==> src/rtl/serial_tx_frame_if.sv <==
// Parallel-load / start / done handshake and serial line between the
// read controller and the serial frame transmitter.
interface serial_tx_frame_if #(
    parameter int unsigned DATA_WIDTH = 8
);
    logic [DATA_WIDTH-1:0] DATA_IN;
    logic                  PARALLEL_LOAD;
    logic                  Tx_DATA;
    logic                  TX_OUT;
    logic                  Tx_DONE;
    logic [2:0]            DEBUG_STATE;

    // Controller side: supplies the word and the load/start strobes
    modport master (
        output DATA_IN, PARALLEL_LOAD, Tx_DATA,
        input  TX_OUT, Tx_DONE, DEBUG_STATE
    );

    // Transmitter side
    modport slave (
        input  DATA_IN, PARALLEL_LOAD, Tx_DATA,
        output TX_OUT, Tx_DONE, DEBUG_STATE
    );
endinterface

==> src/rtl/serial_tx_frame.sv <==
// UART-style serial frame transmitter: start bit, DATA_WIDTH data bits
// LSB first, optional parity bit, one stop bit. Each bit lasts BAUD_DIV
// clocks. TX_OUT and Tx_DONE come straight from flops.
module serial_tx_frame #(
    parameter int unsigned DATA_WIDTH = 8,
    parameter int unsigned BAUD_DIV   = 4,
    parameter int unsigned PARITY_EN  = 0,
    parameter int unsigned PARITY_ODD = 0
) (
    input  logic              CLK,
    input  logic              RESET,
    serial_tx_frame_if.slave  bus
);
    localparam int unsigned BAUD_W = (BAUD_DIV > 1) ? $clog2(BAUD_DIV) : 1;
    localparam int unsigned BIT_W  = (DATA_WIDTH > 1) ? $clog2(DATA_WIDTH) : 1;

    typedef enum logic [2:0] {
        IDLE   = 3'd0,
        START  = 3'd1,
        DATA   = 3'd2,
        PARITY = 3'd3,
        STOP   = 3'd4
    } state_t;

    state_t                r_state;
    logic [DATA_WIDTH-1:0] r_shift;
    logic [BIT_W-1:0]      r_bit;
    logic [BAUD_W-1:0]     r_baud;
    logic                  r_parity;
    logic                  r_tx_out;
    logic                  r_done;

    logic                  w_baud_end;
    logic [DATA_WIDTH-1:0] w_word;
    logic [DATA_WIDTH-1:0] w_shift_nxt;

    // Bit-time boundary, word that a start in this cycle will send, next shift value
    assign w_baud_end  = (r_baud == BAUD_W'(BAUD_DIV - 1));
    assign w_word      = bus.PARALLEL_LOAD ? bus.DATA_IN : r_shift;
    assign w_shift_nxt = r_shift >> 1;

    assign bus.TX_OUT      = r_tx_out;
    assign bus.Tx_DONE     = r_done;
    assign bus.DEBUG_STATE = r_state;

    // Frame sequencer; the line level for the next bit is registered on the
    // edge that enters it, so there is no input-to-output combinational path
    always_ff @(posedge CLK) begin
        if (RESET) begin
            r_state  <= IDLE;
            r_shift  <= '0;
            r_bit    <= '0;
            r_baud   <= '0;
            r_parity <= 1'b0;
            r_tx_out <= 1'b1;
            r_done   <= 1'b1;
        end else begin
            if (r_state != IDLE) begin
                r_baud <= w_baud_end ? '0 : r_baud + BAUD_W'(1);
            end
            case (r_state)
                IDLE: begin
                    r_tx_out <= 1'b1;
                    r_done   <= 1'b1;
                    if (bus.PARALLEL_LOAD) begin
                        r_shift <= bus.DATA_IN;
                    end
                    if (bus.Tx_DATA) begin
                        // Parity is frozen here from the word actually sent
                        r_parity <= (^w_word) ^ 1'(PARITY_ODD);
                        r_state  <= START;
                        r_baud   <= '0;
                        r_bit    <= '0;
                        r_tx_out <= 1'b0;
                        r_done   <= 1'b0;
                    end
                end
                START: begin
                    if (w_baud_end) begin
                        r_state  <= DATA;
                        r_tx_out <= r_shift[0];
                    end
                end
                DATA: begin
                    if (w_baud_end) begin
                        r_shift <= w_shift_nxt;
                        if (r_bit == BIT_W'(DATA_WIDTH - 1)) begin
                            r_bit <= '0;
                            if (PARITY_EN != 0) begin
                                r_state  <= PARITY;
                                r_tx_out <= r_parity;
                            end else begin
                                r_state  <= STOP;
                                r_tx_out <= 1'b1;
                            end
                        end else begin
                            r_bit    <= r_bit + BIT_W'(1);
                            r_tx_out <= w_shift_nxt[0];
                        end
                    end
                end
                PARITY: begin
                    if (w_baud_end) begin
                        r_state  <= STOP;
                        r_tx_out <= 1'b1;
                    end
                end
                STOP: begin
                    if (w_baud_end) begin
                        r_state  <= IDLE;
                        r_tx_out <= 1'b1;
                        r_done   <= 1'b1;
                    end
                end
                default: begin
                    r_state  <= IDLE;
                    r_tx_out <= 1'b1;
                    r_done   <= 1'b1;
                end
            endcase
        end
    end
endmodule

==> src/flat_wrapper.sv <==
// flat-port wrapper written by rule: the top's interface ports become plain ports
module serial_tx_frame_flat 
#(
    parameter int unsigned DATA_WIDTH = 8,
    parameter int unsigned BAUD_DIV   = 4,
    parameter int unsigned PARITY_EN  = 0,
    parameter int unsigned PARITY_ODD = 0
)
  (CLK, RESET, bus_DATA_IN, bus_PARALLEL_LOAD, bus_Tx_DATA, bus_TX_OUT, bus_Tx_DONE, bus_DEBUG_STATE);
  serial_tx_frame_if #(.DATA_WIDTH(DATA_WIDTH)) bus_i ();
  input  logic CLK;
  input  logic RESET;
  input wire logic [$bits(bus_i.DATA_IN)-1:0] bus_DATA_IN;
  input wire logic [$bits(bus_i.PARALLEL_LOAD)-1:0] bus_PARALLEL_LOAD;
  input wire logic [$bits(bus_i.Tx_DATA)-1:0] bus_Tx_DATA;
  output wire logic [$bits(bus_i.TX_OUT)-1:0] bus_TX_OUT;
  output wire logic [$bits(bus_i.Tx_DONE)-1:0] bus_Tx_DONE;
  output wire logic [$bits(bus_i.DEBUG_STATE)-1:0] bus_DEBUG_STATE;
  assign bus_i.DATA_IN = bus_DATA_IN;
  assign bus_i.PARALLEL_LOAD = bus_PARALLEL_LOAD;
  assign bus_i.Tx_DATA = bus_Tx_DATA;
  assign bus_TX_OUT = bus_i.TX_OUT;
  assign bus_Tx_DONE = bus_i.Tx_DONE;
  assign bus_DEBUG_STATE = bus_i.DEBUG_STATE;
  serial_tx_frame #(.DATA_WIDTH(DATA_WIDTH), .BAUD_DIV(BAUD_DIV), .PARITY_EN(PARITY_EN), .PARITY_ODD(PARITY_ODD)) u_core (.CLK(CLK), .RESET(RESET), .bus(bus_i));
endmodule
==> config.mk <==
export PLATFORM = asap7
export DESIGN_NAME = serial_tx_frame_flat
export DESIGN_NICKNAME = d
export VERILOG_FILES = /design/src/rtl/serial_tx_frame_if.sv /design/src/rtl/serial_tx_frame.sv /design/src/flat_wrapper.sv
export SDC_FILE = /design/constraint.sdc
export NUM_CORES = 1
export LEC_CHECK = 0
export BUFFER_PORTS_ARGS = -buffer_cell BUFx2_ASAP7_75t_R
export CAP_MARGIN = 20
export CORE_ASPECT_RATIO = 0.7
export CORE_MARGIN = 1
export CORE_UTILIZATION = 35
export CORNER = TC
export DETAILED_ROUTE_END_ITERATION = 16
export GPL_ROUTABILITY_DRIVEN = 1
export SLEW_MARGIN = 20
export SYNTH_ARGS = -nofsm -noshare
export SYNTH_HDL_FRONTEND = slang
export SYNTH_SLANG_ARGS = --single-unit
==> constraint.sdc <==
# times in ps, capacitances in fF
create_clock -name CLK -period 199 [get_ports CLK]
set_input_delay 49.75 -clock CLK [delete_from_list [all_inputs] [get_ports CLK]]
set_output_delay 49.75 -clock CLK [all_outputs]
set_load 0.5 [all_outputs]
# ---- Word level (Yosys, flattened, before mapping)
# Index checks and enable logic that the tools add are counted.
dict set report classes {
  shift 0
  n_bitwise 1
  div_mod_pow 0
  mux 25
  reduce_logical 10
  n_eq_ne 14
  magnitude_cmp 0
  n_mul 0
  add_sub_neg 2
}
# operator n
set op_table {}
lappend op_table {{3-bit 2-to-1 mux} 9}
lappend op_table {{8-bit 2-to-1 mux} 2}
lappend op_table {{8-bit one-hot mux with 2 select lines} 1}
lappend op_table {{3-bit one-hot mux with 5 select lines} 1}
lappend op_table {{2-bit by 1-bit != test with 1-bit output, second input constant} 6}
lappend op_table {{3-bit AND reduction} 3}
lappend op_table {{2-bit 2-to-1 mux} 4}
lappend op_table {{3-bit by 2-bit equality test with 1-bit output, second input constant} 2}
lappend op_table {{3-bit equality test, second input constant} 2}
lappend op_table {{3-bit one-hot mux with 2 select lines} 1}
lappend op_table {{6-bit AND reduction} 1}
lappend op_table {{1-bit 2-to-1 mux} 5}
lappend op_table {{2-bit != test, second input constant} 2}
lappend op_table {{1-bit one-hot mux with 4 select lines} 1}
lappend op_table {{3-bit by 1-bit adder with 3-bit output, second input constant} 1}
lappend op_table {{3-bit by 1-bit equality test with 1-bit output, second input constant} 1}
lappend op_table {{3-bit logical NOT} 1}
lappend op_table {{1-bit one-hot mux with 3 select lines} 1}
lappend op_table {{3-bit nonzero test} 1}
lappend op_table {{3-bit OR reduction} 1}
lappend op_table {{2-bit by 1-bit adder with 2-bit output, second input constant} 1}
lappend op_table {{2-bit equality test, second input constant} 1}
lappend op_table {{2-bit AND reduction} 1}
lappend op_table {{2-bit nonzero test} 1}
lappend op_table {{other kinds (2)} 2}
dict set report word_totals {
  ff_bits 18
  wordCells 58
  in_bits 12
  ramBits 0
  latch_bits 0
  romBits 0
  n_memories 0
}

# ---- Longest topological paths before layout
# Gate-level depths: netlist of the first run.
dict set report logic_depth {
  depth_word 5
  depth_mapped 7
  depth_no_buf 4
}

# ---- Worst setup path before layout of the first run
# OpenSTA, ideal clock, no wires.
dict set report synth_path {
  kind {register -> register}
  start {reg u_core.r_baud[0]}
  end {reg u_core.r_shift[3]}
  synth_period_minus_slack_ps 230.0
  setup_slack_ps -31.0
  arrival_time_ps 209.9
  setup_time_ps 20.1
  path_buffers 2
  path_stages_with_launch 7
  required_ps 178.9
  path_cell_list {DFFHQNx1 -> OR3x1 -> AO21x1 -> BUFx6f -> BUFx12f -> NAND2x1 -> OA211x2}
}
dict set report synth_via {
  elab_chain_cells 3
}
# element line_no
set synth_rtl {}
lappend synth_rtl {{from (decl)} serial_tx_frame.sv:28} ;# logic [BAUD_W-1:0] r_baud;
lappend synth_rtl {{from (signal assigned)} serial_tx_frame.sv:59} ;# r_baud <= w_baud_end ? '0 : r_baud + BAUD_W'(1);
lappend synth_rtl {{2-bit equality test} serial_tx_frame.sv:38} ;# assign w_baud_end = (r_baud == BAUD_W'(BAUD_DIV - 1));
lappend synth_rtl {{2-bit by 1-bit != test with 1-bit output (no line)} -}
lappend synth_rtl {{3-bit AND reduction (no line)} -}
lappend synth_rtl {{to (signal assigned)} serial_tx_frame.sv:66} ;# r_shift <= bus.DATA_IN;
lappend synth_rtl {{to (signal assigned)} serial_tx_frame.sv:86} ;# r_shift <= w_shift_nxt;
lappend synth_rtl {{to (decl)} serial_tx_frame.sv:26} ;# logic [DATA_WIDTH-1:0] r_shift;
# No other way between the ends.
# A chain may end at the register's enable or synchronous reset.

# ---- Worst setup path after layout of the first run
dict set report layout_path {
  start {reg u_core.r_state[1] (netlist: u_core.bus.DEBUG_STATE[1])}
  end {reg u_core.r_bit[1]}
}
dict set report layout_via {
  elab_chain_cells 3
}
# element line_no
set layout_rtl {}
lappend layout_rtl {{from (decl)} serial_tx_frame.sv:25} ;# state_t r_state;
lappend layout_rtl {{from (signal assigned)} serial_tx_frame.sv:50} ;# r_state <= IDLE;
lappend layout_rtl {{from (signal assigned)} serial_tx_frame.sv:71} ;# r_state <= START;
lappend layout_rtl {{from (signal assigned)} serial_tx_frame.sv:80} ;# r_state <= DATA;
lappend layout_rtl {{3-bit by 2-bit equality test with 1-bit output / 3-bit logical NOT (equally long branches)} serial_tx_frame.sv:61} ;# case (r_state)
lappend layout_rtl {{2-bit by 1-bit != test with 1-bit output (no line) (tied with other cells)} -}
lappend layout_rtl {{3-bit AND reduction (no line)} -}
lappend layout_rtl {{to (signal assigned)} serial_tx_frame.sv:97} ;# r_bit <= r_bit + BIT_W'(1);
lappend layout_rtl {{to (decl)} serial_tx_frame.sv:27} ;# logic [BIT_W-1:0] r_bit;
# Several ways; a longest one is shown, not always the timed one.

==> impl_metrics.ini, run 1 <==
[global_routing]
track_usage = 0.0585
grt_first_pass_wirelength_um = 574
gr-total-overflow = 0
grt_max_degree = 15
grt_pass1_vias = 1294

[die]
dieArea_um2 = 75.9
die_w_um = 9.99
die_h_um = 7.59
fp-row-count = 20
core_um2 = 42.9
io_pins = 17
start_util = 0.365

[setup_path]
endpoint = u_core.r_bit[1]
worstSetupPathType = register to register
max_stage_delay_ps = 63
cpMostUsedCell = BUFx3
cpMaxStageDelayCell = DFFHQNx1
path_depth = 6
startpoint = u_core.bus.DEBUG_STATE[1]
end_kind = register
critPathBufInv = 2
path_delay_family = simple AND/OR/NAND/NOR gates
r2r_end = u_core.r_bit[1]
cp_max_fo = 4
critPathRequiredTime_ps = 234
rrSetupSlack_ps = -25
cp_cell_sequence = BUFx3, OR3x1, BUFx3, AOI21x1, AND4x1, OA21x2
timing.rr.start = u_core.bus.DEBUG_STATE[1]
worst_ep_arrival_time_ps = 260
start_kind = register
r2r_cells = 6

[timing]
fin_crit_ps = 224
rsz0062_at_grt = true
fin_ws_ps = -25.2
timing.fmax_ghz = 4.46
fin_crit_sh = 1.13
timing.hold.ws_ps = 28.0
slew_headroom = 0.883
tightestPinTransition_ps = 37.3
fin_skew_ps = 4.42
hold_viol = 0
setup_viol_count_final = 18
drv_slew = 0

[synthesis]
synthDistinctLibCells = 24
synth_top_area_frac = 0.336
synth_comb_area_leader = compound AO/OA/AOI/OAI gates
synthAdderAreaFrac = 0
synthTopCellsByArea = DFFHQNx1, OA21x2, NAND2x1
yosys-top-cells-count = DFFHQNx1, INVx1, NAND2x1, AO21x1, OA21x2
synth_top_area_cell = DFFHQNx1
synth-seq-area-share = 0.336
yosysMostFrequentCell = DFFHQNx1
synth-compound-area-share = 0.293
ys_warn_count = 1
syn_area_per_cell_um2 = 0.122
async_reset_ff_frac = 0
syn-cell-area_um2 = 15.6
synth-main-ff-cell = DFFHQNx1
synthSimpleGateAreaFrac = 0.249
synth_xor_xnor_area_share = 0.0205
synth_nets = 140
synth-seq-cells = 18
synthCells = 128

[drt]
drt-initial-drc-count = 29
first_pass_iters = 3
drc = 0
wire_per_inst_um = 1.55
via_count = 1370
postRouteWirelength_um = 349
antenna_left = 0
avgViaCountPerCell = 6.09

[hold_path]
holdPathStages = 3
hold_class = input pin to register

[clocking]
insertion_delay_ps = 47
cts_htree_levels = 1
cts_hold_buffers = 0
clkTransAtPathRegs_ps = 34
tritoncts_num_sinks = 18
root_buffer = BUFx2
clk_path_buf_depth = 2
cts_tree = done
cts_buffers = 3

[finish]
final_util = 0.534
layout-drive-gt1-share = 0.557
final_nets = 198
antenna_cells = 0
layout.cells.non_filler = 225
nFillCells = 229
areaGrowthSynthToFinish_pct = 46.4

[pwr]
max-vdd-ir-drop_mv = 4.44
p_leak_uw = 0.0247
power_density_mw_per_mm2 = 14600

[place]
hpwl_um = 217
portBuffers = 16
dpl.cell_count = 202
gp_congestion = 0.518

[flow_run]
max-cap-violations = 0

[run_status]
violations = setup timing
status = finished with violations
routing by layer:
layer | vias to the layer above | GRT usage | routed length, um
M1 | 555 | - | -
M3 | 64 | 0.113 | 167
M7 | - | 0 | 0
M2 | 737 | 0.136 | 144
M4 | 14 | 0.0216 | 27
M6 | 0 | 0 | 0
M5 | 0 | 0.0142 | 9
sequential cells by signal, indices dropped and copies added (netlist names):
name / count
u_core.r_shift: 8
u_core.bus.DEBUG_STATE: 3
u_core.r_bit: 3
u_core.r_baud: 2
u_core.bus.TX_OUT: 1
u_core.bus.Tx_DONE: 1
layout make-up:
type / instances / area, um^2 / share of cell area
clock buffers: 4 / 0.335 / 0.0146
inverters: 15 / 0.744 / 0.0325
multi-input cells: 88 / 9.35 / 0.408
flip-flops and latches: 18 / 5.25 / 0.229
well taps: 40 / 1.17 / 0.0509
repair buffers: 60 / 6.07 / 0.265
cell families after synthesis:
| group | after synthesis |
|---|---|
| buffers and inverters | 23 |
| XOR/XNOR | 2 |
| flip-flops | 18 |
| AND/OR/NAND/NOR | 42 |
| AO/OA/AOI/OAI | 43 |
worst register-to-register path, delay by kind of cell, from the launching register on:
| kind | cells | stage delay [ps] |
|---|---|---|
| AOI/OAI and AO/OA | 2 | 41 |
| buffers and inverters | 2 | 46 |
| DFF | 1 | 63 |
| and+or+nand+nor | 2 | 64 |
stage by stage:
| step | worst slack [ps] | total power, uW | area [um^2] | setup TNS (ps) |
|---|---|---|---|---|
| 6_report | -25.2 | 334 | 22.9 | -314 |
| 2_1_floorplan | -30.3 | 217 | 15.6 | -178 |
| 5_1_grt | -31.1 | 345 | 22.9 | -422 |
| 3_3_place_gp | -18.0 | 246 | 19.6 | -175 |
| 4_1_cts | -25.2 | 322 | 22.1 | -295 |
| 3_5_place_dp | -18.7 | 246 | 19.6 | -198 |
what timing repair did:
item	in CTS	in global routing
setup buffers	14	3
resized for setup	22	10
pin swaps	13	13
gates cloned	1	1
endpoints found under the setup margin	20	20
cell usage in the layout, fill, tap and decap left out:
cell type and instances:
BUFx3 31, DFFHQNx1 18, BUFx2 16, BUFx6f 14, AO21x1 13, OA21x2 13, INVx1 12, NAND2x1 11
OA211x2 9, OR3x1 8, AOI21x1 6, AND3x1 4, NOR2x1 3, NAND2x2 3, AND4x1 3, NOR2x2 2
AND2x4 2, OR2x2 2, XNOR2x2 2, INVx2 1, INVx4 1, INVx3 1, AO221x1 1, AND5x1 1
AND3x4 1, NAND3x1 1, OR4x1 1, OA31x2 1, AND2x2 1, BUFx4f 1, BUFx4 1, BUFx12f 1
where the power goes:
part	switching (uW)	total (uW)	internal, uW
Clock	35.5	60.2	24.7
Combinational	59.5	144	84.7
Sequential	6.99	129	122
Total	102	334	232
worst min-delay path by stage:
stage                                    end               start  slack [ps]
after CTS                   u_core.r_baud[1]               RESET          28
final                       u_core.r_baud[0]               RESET          28
after floorplan             u_core.r_baud[0]               RESET          44
after global placement    u_core.bus.Tx_DONE  u_core.bus.Tx_DONE          80
after detailed placement  u_core.bus.Tx_DONE  u_core.bus.Tx_DONE          80
after global routing        u_core.r_baud[0]               RESET          26
No activity file was read; power rests on OpenSTA's default activity.
==> inputs of run 2 (changes only) <==
--- a/config.mk
+++ b/config.mk
@@ -5,6 +5,7 @@
 export SDC_FILE = /design/constraint.sdc
 export NUM_CORES = 1
 export LEC_CHECK = 0
+export ABC_AREA = 1
 export BUFFER_PORTS_ARGS = -buffer_cell BUFx2_ASAP7_75t_R
 export CAP_MARGIN = 20
 export CORE_ASPECT_RATIO = 0.7
==> impl_metrics.ini, run 2 <==
[run_status]
status = finished with violations
violations = setup timing

[synthesis]
async_reset_ff_frac = 0
synth_nets = 150
syn-cell-area_um2 = 17.4
synthDistinctLibCells = 23
synthTopCellsByArea = DFFHQNx1, AOI21x1, NOR2x1
synthCells = 138
yosys-top-cells-count = AOI21x1, NOR2x1, DFFHQNx1, NAND2x1, INVx1
synth_top_area_frac = 0.302
synth-seq-area-share = 0.302
synth-main-ff-cell = DFFHQNx1
synth_top_area_cell = DFFHQNx1
ys_warn_count = 1
yosysMostFrequentCell = AOI21x1
syn_area_per_cell_um2 = 0.126
synth-seq-cells = 18

[setup_path]
startpoint = u_core.bus.DEBUG_STATE[1]
r2r_end = u_core.r_shift[6]
cpMostUsedCell = BUFx6f
critPathRequiredTime_ps = 233
cp_max_fo = 6
worst_ep_arrival_time_ps = 264
end_kind = register
rrSetupSlack_ps = -31
endpoint = u_core.r_shift[6]
timing.rr.start = u_core.bus.DEBUG_STATE[1]
r2r_cells = 8
worstSetupPathType = register to register
critPathBufInv = 3
path_delay_family = buffers and inverters
start_kind = register
path_depth = 8
cpMaxStageDelayCell = DFFHQNx1
max_stage_delay_ps = 58
cp_cell_sequence = BUFx6f, BUFx6f, NAND2x2, NOR2x2, AOI21x1, BUFx6f, OAI21x1, AOI21x1

[clocking]
clkTransAtPathRegs_ps = 34
cts_htree_levels = 1
cts_hold_buffers = 0
insertion_delay_ps = 47
root_buffer = BUFx2
cts_tree = done
clk_path_buf_depth = 2
tritoncts_num_sinks = 18
cts_buffers = 3

[finish]
layout-drive-gt1-share = 0.453
seq_area_um2 = 5.25
antenna_cells = 0
final_nets = 214
areaGrowthSynthToFinish_pct = 46.3
nFillCells = 219
layout_commonest_cell = BUFx3
multiInputGateArea_um2 = 10.9
largest-register = u_core.r_shift
final_util = 0.535
mostFrequentLayoutCells = BUFx3, AOI21x1, BUFx6f
largest_reg_flops = 8

[global_routing]
track_usage = 0.0546
gr-total-overflow = 0
grt_pass1_vias = 1294
grt_max_degree = 13
grt_first_pass_wirelength_um = 574

[die]
die_h_um = 7.89
die_w_um = 10.4
fp-row-count = 21
dieArea_um2 = 82.2
start_util = 0.366
io_pins = 17
core_um2 = 47.5

[timing]
tns_ps = -469
hold_viol = 0
drv_slew = 0
fin_skew_ps = 4.11
fin_ws_ps = -31.0
fin_crit_ps = 230
fin_crit_sh = 1.16
timing.fmax_ghz = 4.35
setup_viol_count_final = 21
timing.hold.ws_ps = 19.5
rsz0062_at_grt = true
tightestPinTransition_ps = 47.3
slew_headroom = 0.852

[drt]
avgViaCountPerCell = 5.69
via_count = 1382
antenna_left = 0
drt-initial-drc-count = 17
first_pass_iters = 2
drc = 0
wire_per_inst_um = 1.51
postRouteWirelength_um = 366

[pwr]
max-vdd-ir-drop_mv = 4.70
power_density_mw_per_mm2 = 16800
p_leak_uw = 0.0258
total_power_uw = 428

[place]
hpwl_um = 254
portBuffers = 16
gp_congestion = 0.523
dp_slack_ps = -21.6

[flow_run]
max-cap-violations = 0

[hold_path]
hold_class = input pin to register
run 2: changes by cell type after synthesis, sizes merged, moves of 5 or more:
cell	before	now
NOR2	4	20
NAND2	14	19
OR3	8	2
AOI21	6	22
OA21	13	0
AO21	13	4
OAI21	0	13
OA211	9	2
run 2: worst min-delay path by stage:
stage	from	end	slack, ps	depth (start not counted)
floorplan	bus_DATA_IN[2]	u_core.r_shift[2]	58	2
global placement	u_core.bus.Tx_DONE	u_core.bus.Tx_DONE	62	2
detailed placement	u_core.bus.Tx_DONE	u_core.bus.Tx_DONE	63	2
CTS	bus_DATA_IN[3]	u_core.r_shift[3]	19	3
global route	bus_DATA_IN[3]	u_core.r_shift[3]	18	3
finish	bus_DATA_IN[3]	u_core.r_shift[3]	20	3
run 2: layout make-up:
class / count / share of cell area
Clock buffer: 4 / 0.0132
Inverter: 18 / 0.0367
Tap cell: 42 / 0.0482
Timing Repair Buffer: 66 / 0.264
Sequential cell: 18 / 0.207
Multi-Input combinational cell: 95 / 0.431
run 2: what timing repair did:
item	in CTS	in global routing
cloned	0	1
pin swaps	7	9
setup endpoints to repair	19	21
setup buffers	15	8
gates resized for setup	28	7
run 2: cell families after synthesis:
kind of cell           Yosys count  synth area share
and+or+nand+nor                 54             0.312
AOI/OAI and AO/OA               41             0.269
buffers and inverters           25             0.117
DFF                             18             0.302
run 2: worst reg2reg max path, stage by stage (launching register included):
cell and delay [ps]:
DFFHQNx1 58, BUFx6f 24, BUFx6f 22, NAND2x2 17, NOR2x2 16, AOI21x1 25
BUFx6f 29, OAI21x1 12, AOI21x1 13
run 2: through the flow:
stage,cells,cell area (um^2)
finish,243,25.4
floorplan,138,17.4
detailed placement,215,21.3
global route,243,25.4
global placement,215,21.3
CTS,234,24.2
run 2: power breakdown:
group	switching [uW]	total, uW	internal [uW]
Clock	35.9	60.6	24.7
Combinational	111	225	114
Sequential	10.7	142	131
run 2: per-layer routing:
metal / vias up / routed length [um] / track usage
M7: - / 0 / 0
M6: 0 / 0 / 0
M3: 58 / 179 / 0.114
M5: 0 / 9 / 0.00979
M2: 740 / 150 / 0.122
M4: 16 / 25 / 0.0176
M1: 568 / - / -
==> inputs of run 3 (changes only) <==
--- a/config.mk
+++ b/config.mk
@@ -8,7 +8,7 @@
 export ABC_AREA = 1
 export BUFFER_PORTS_ARGS = -buffer_cell BUFx2_ASAP7_75t_R
 export CAP_MARGIN = 20
-export CORE_ASPECT_RATIO = 0.7
+export CORE_ASPECT_RATIO = 1.4
 export CORE_MARGIN = 1
 export CORE_UTILIZATION = 35
 export CORNER = TC
==> impl_metrics.ini, run 3 (synthesized netlist as in run 2, its figures left out) <==
[run_status]
status = finished with violations
violations = setup timing

[drt]
wire_per_inst_um = 1.36
drt-initial-drc-count = 22
first_pass_iters = 2
postRouteWirelength_um = 342
avgViaCountPerCell = 5.10
dr_wl_m3_um = 195
drc = 0
via_count = 1280
dr_wl_m4_um = 19
antenna_left = 0
wl_m2_um = 121

[finish]
layout-drive-gt1-share = 0.393
largest_reg_flops = 8
layout.cells.non_filler = 251
final_nets = 205
largest-register = u_core.r_shift
antenna_cells = 0
mostFrequentLayoutCells = BUFx3, AOI21x1, DFFHQNx1
areaGrowthSynthToFinish_pct = 39.6
final_util = 0.509
layout_commonest_cell = BUFx3

[setup_path]
max_stage_delay_ps = 58
cp_cell_sequence = BUFx6f, BUFx12f, NAND2x2, BUFx6f, NAND2x2, AOI21x1, BUFx6f, OAI21x1, AOI21x1
worstSetupPathType = register to register
critPathRequiredTime_ps = 233
critPathBufInv = 4
cpMaxStageDelayCell = DFFHQNx1
path_delay_family = buffers and inverters
worst_ep_arrival_time_ps = 261
end_kind = register
start_kind = register
cp_max_fo = 4
cpMostUsedCell = BUFx6f

[timing]
fin_crit_ps = 227
slew_headroom = 0.842
drv_slew = 0
fin_ws_ps = -27.9
timing.fmax_ghz = 4.41
setup_viol_count_final = 20
hold_viol = 0
rsz0062_at_grt = true
tightestPinTransition_ps = 50.6
fin_crit_sh = 1.14
timing.hold.ws_ps = 22.4
fin_skew_ps = 3.74

[global_routing]
track_usage = 0.0550
grt_first_pass_wirelength_um = 579
grt_max_degree = 15
grt_pass1_vias = 1373
gr-total-overflow = 0

[die]
start_util = 0.364
fp-row-count = 30
dieArea_um2 = 82.2
io_pins = 17
die_h_um = 10.3
core_um2 = 47.7
die_w_um = 7.95

[clocking]
cts_buffers = 3
clk_path_buf_depth = 2
clkTransAtPathRegs_ps = 31
cts_hold_buffers = 0
tritoncts_num_sinks = 18
cts_htree_levels = 1
cts_tree = done
root_buffer = BUFx2
insertion_delay_ps = 46

[place]
portBuffers = 16
dp_slack_ps = -16.6
gp_congestion = 0.499
hpwl_um = 275
dpl.cell_count = 235

[pwr]
total_power_uw = 401
p_leak_uw = 0.0229
max-vdd-ir-drop_mv = 7.17
power_density_mw_per_mm2 = 16500

[hold_path]
hold_class = input pin to register

[flow_run]
max-cap-violations = 0
==> run 3: cell count changes in the layout (fill, tap and decap cells not counted), sizes merged <==
| cell | change |
|---|---|
| BUF | -10 |
==> run 3: report_power, final <==
part / internal (uW) / leakage (uW) / switching [uW]
combinational: 105 / 0.0186 / 104
sequential: 131 / 0.00403 / 10.9
clock: 15.8 / 0.000205 / 33.8
==> run 3: cell type report <==
type | count | area, um^2
well taps | 60 | 1.75
flip-flops and latches | 18 | 5.25
fillers | 257 | 23.4
clock buffers | 3 | 0.219
inverters | 18 | 0.933
repair buffers | 57 | 5.72
multi-input cells | 95 | 10.4
==> run 3: worst paths after layout <==
kind                        startpoint                        end  slack, ps  depth (start not counted)
max          u_core.bus.DEBUG_STATE[0]  u_core.bus.DEBUG_STATE[1]        -28                          9
min                     bus_DATA_IN[4]          u_core.r_shift[4]         22                          3
max reg2reg  u_core.bus.DEBUG_STATE[0]  u_core.bus.DEBUG_STATE[1]        -28                          9
min reg2reg         u_core.bus.Tx_DONE         u_core.bus.Tx_DONE         62                          2
==> run 3: what timing repair did <==
item	CTS	global route
endpoints found under the setup margin	18	21
endpoints found under the hold margin	0	0
gates cloned	1	0
gates resized for setup	11	4
setup buffers	9	3
pin swaps	11	16
==> run 3: tightest hold or removal path: stages <==
cell	delay [ps]
BUFx2	16
AOI21x1	11
AOI21x1	9
==> run 3: through the flow <==
stage	area [um^2]	setup TNS (ps)
2_1_floorplan	17.4	-238
3_3_place_gp	22.2	-131
3_5_place_dp	22.2	-172
4_1_cts	23.7	-348
5_1_grt	24.2	-503
6_report	24.2	-375
==> run 3: routing by layer <==
metal,vias to the layer above,share of wire,track usage
M6,0,0,0
M7,-,0,0
M2,688,0.35,0.106
M1,551,-,-
M4,6,0.056,0.0180
M5,0,0.015,0.0160
M3,35,0.57,0.123
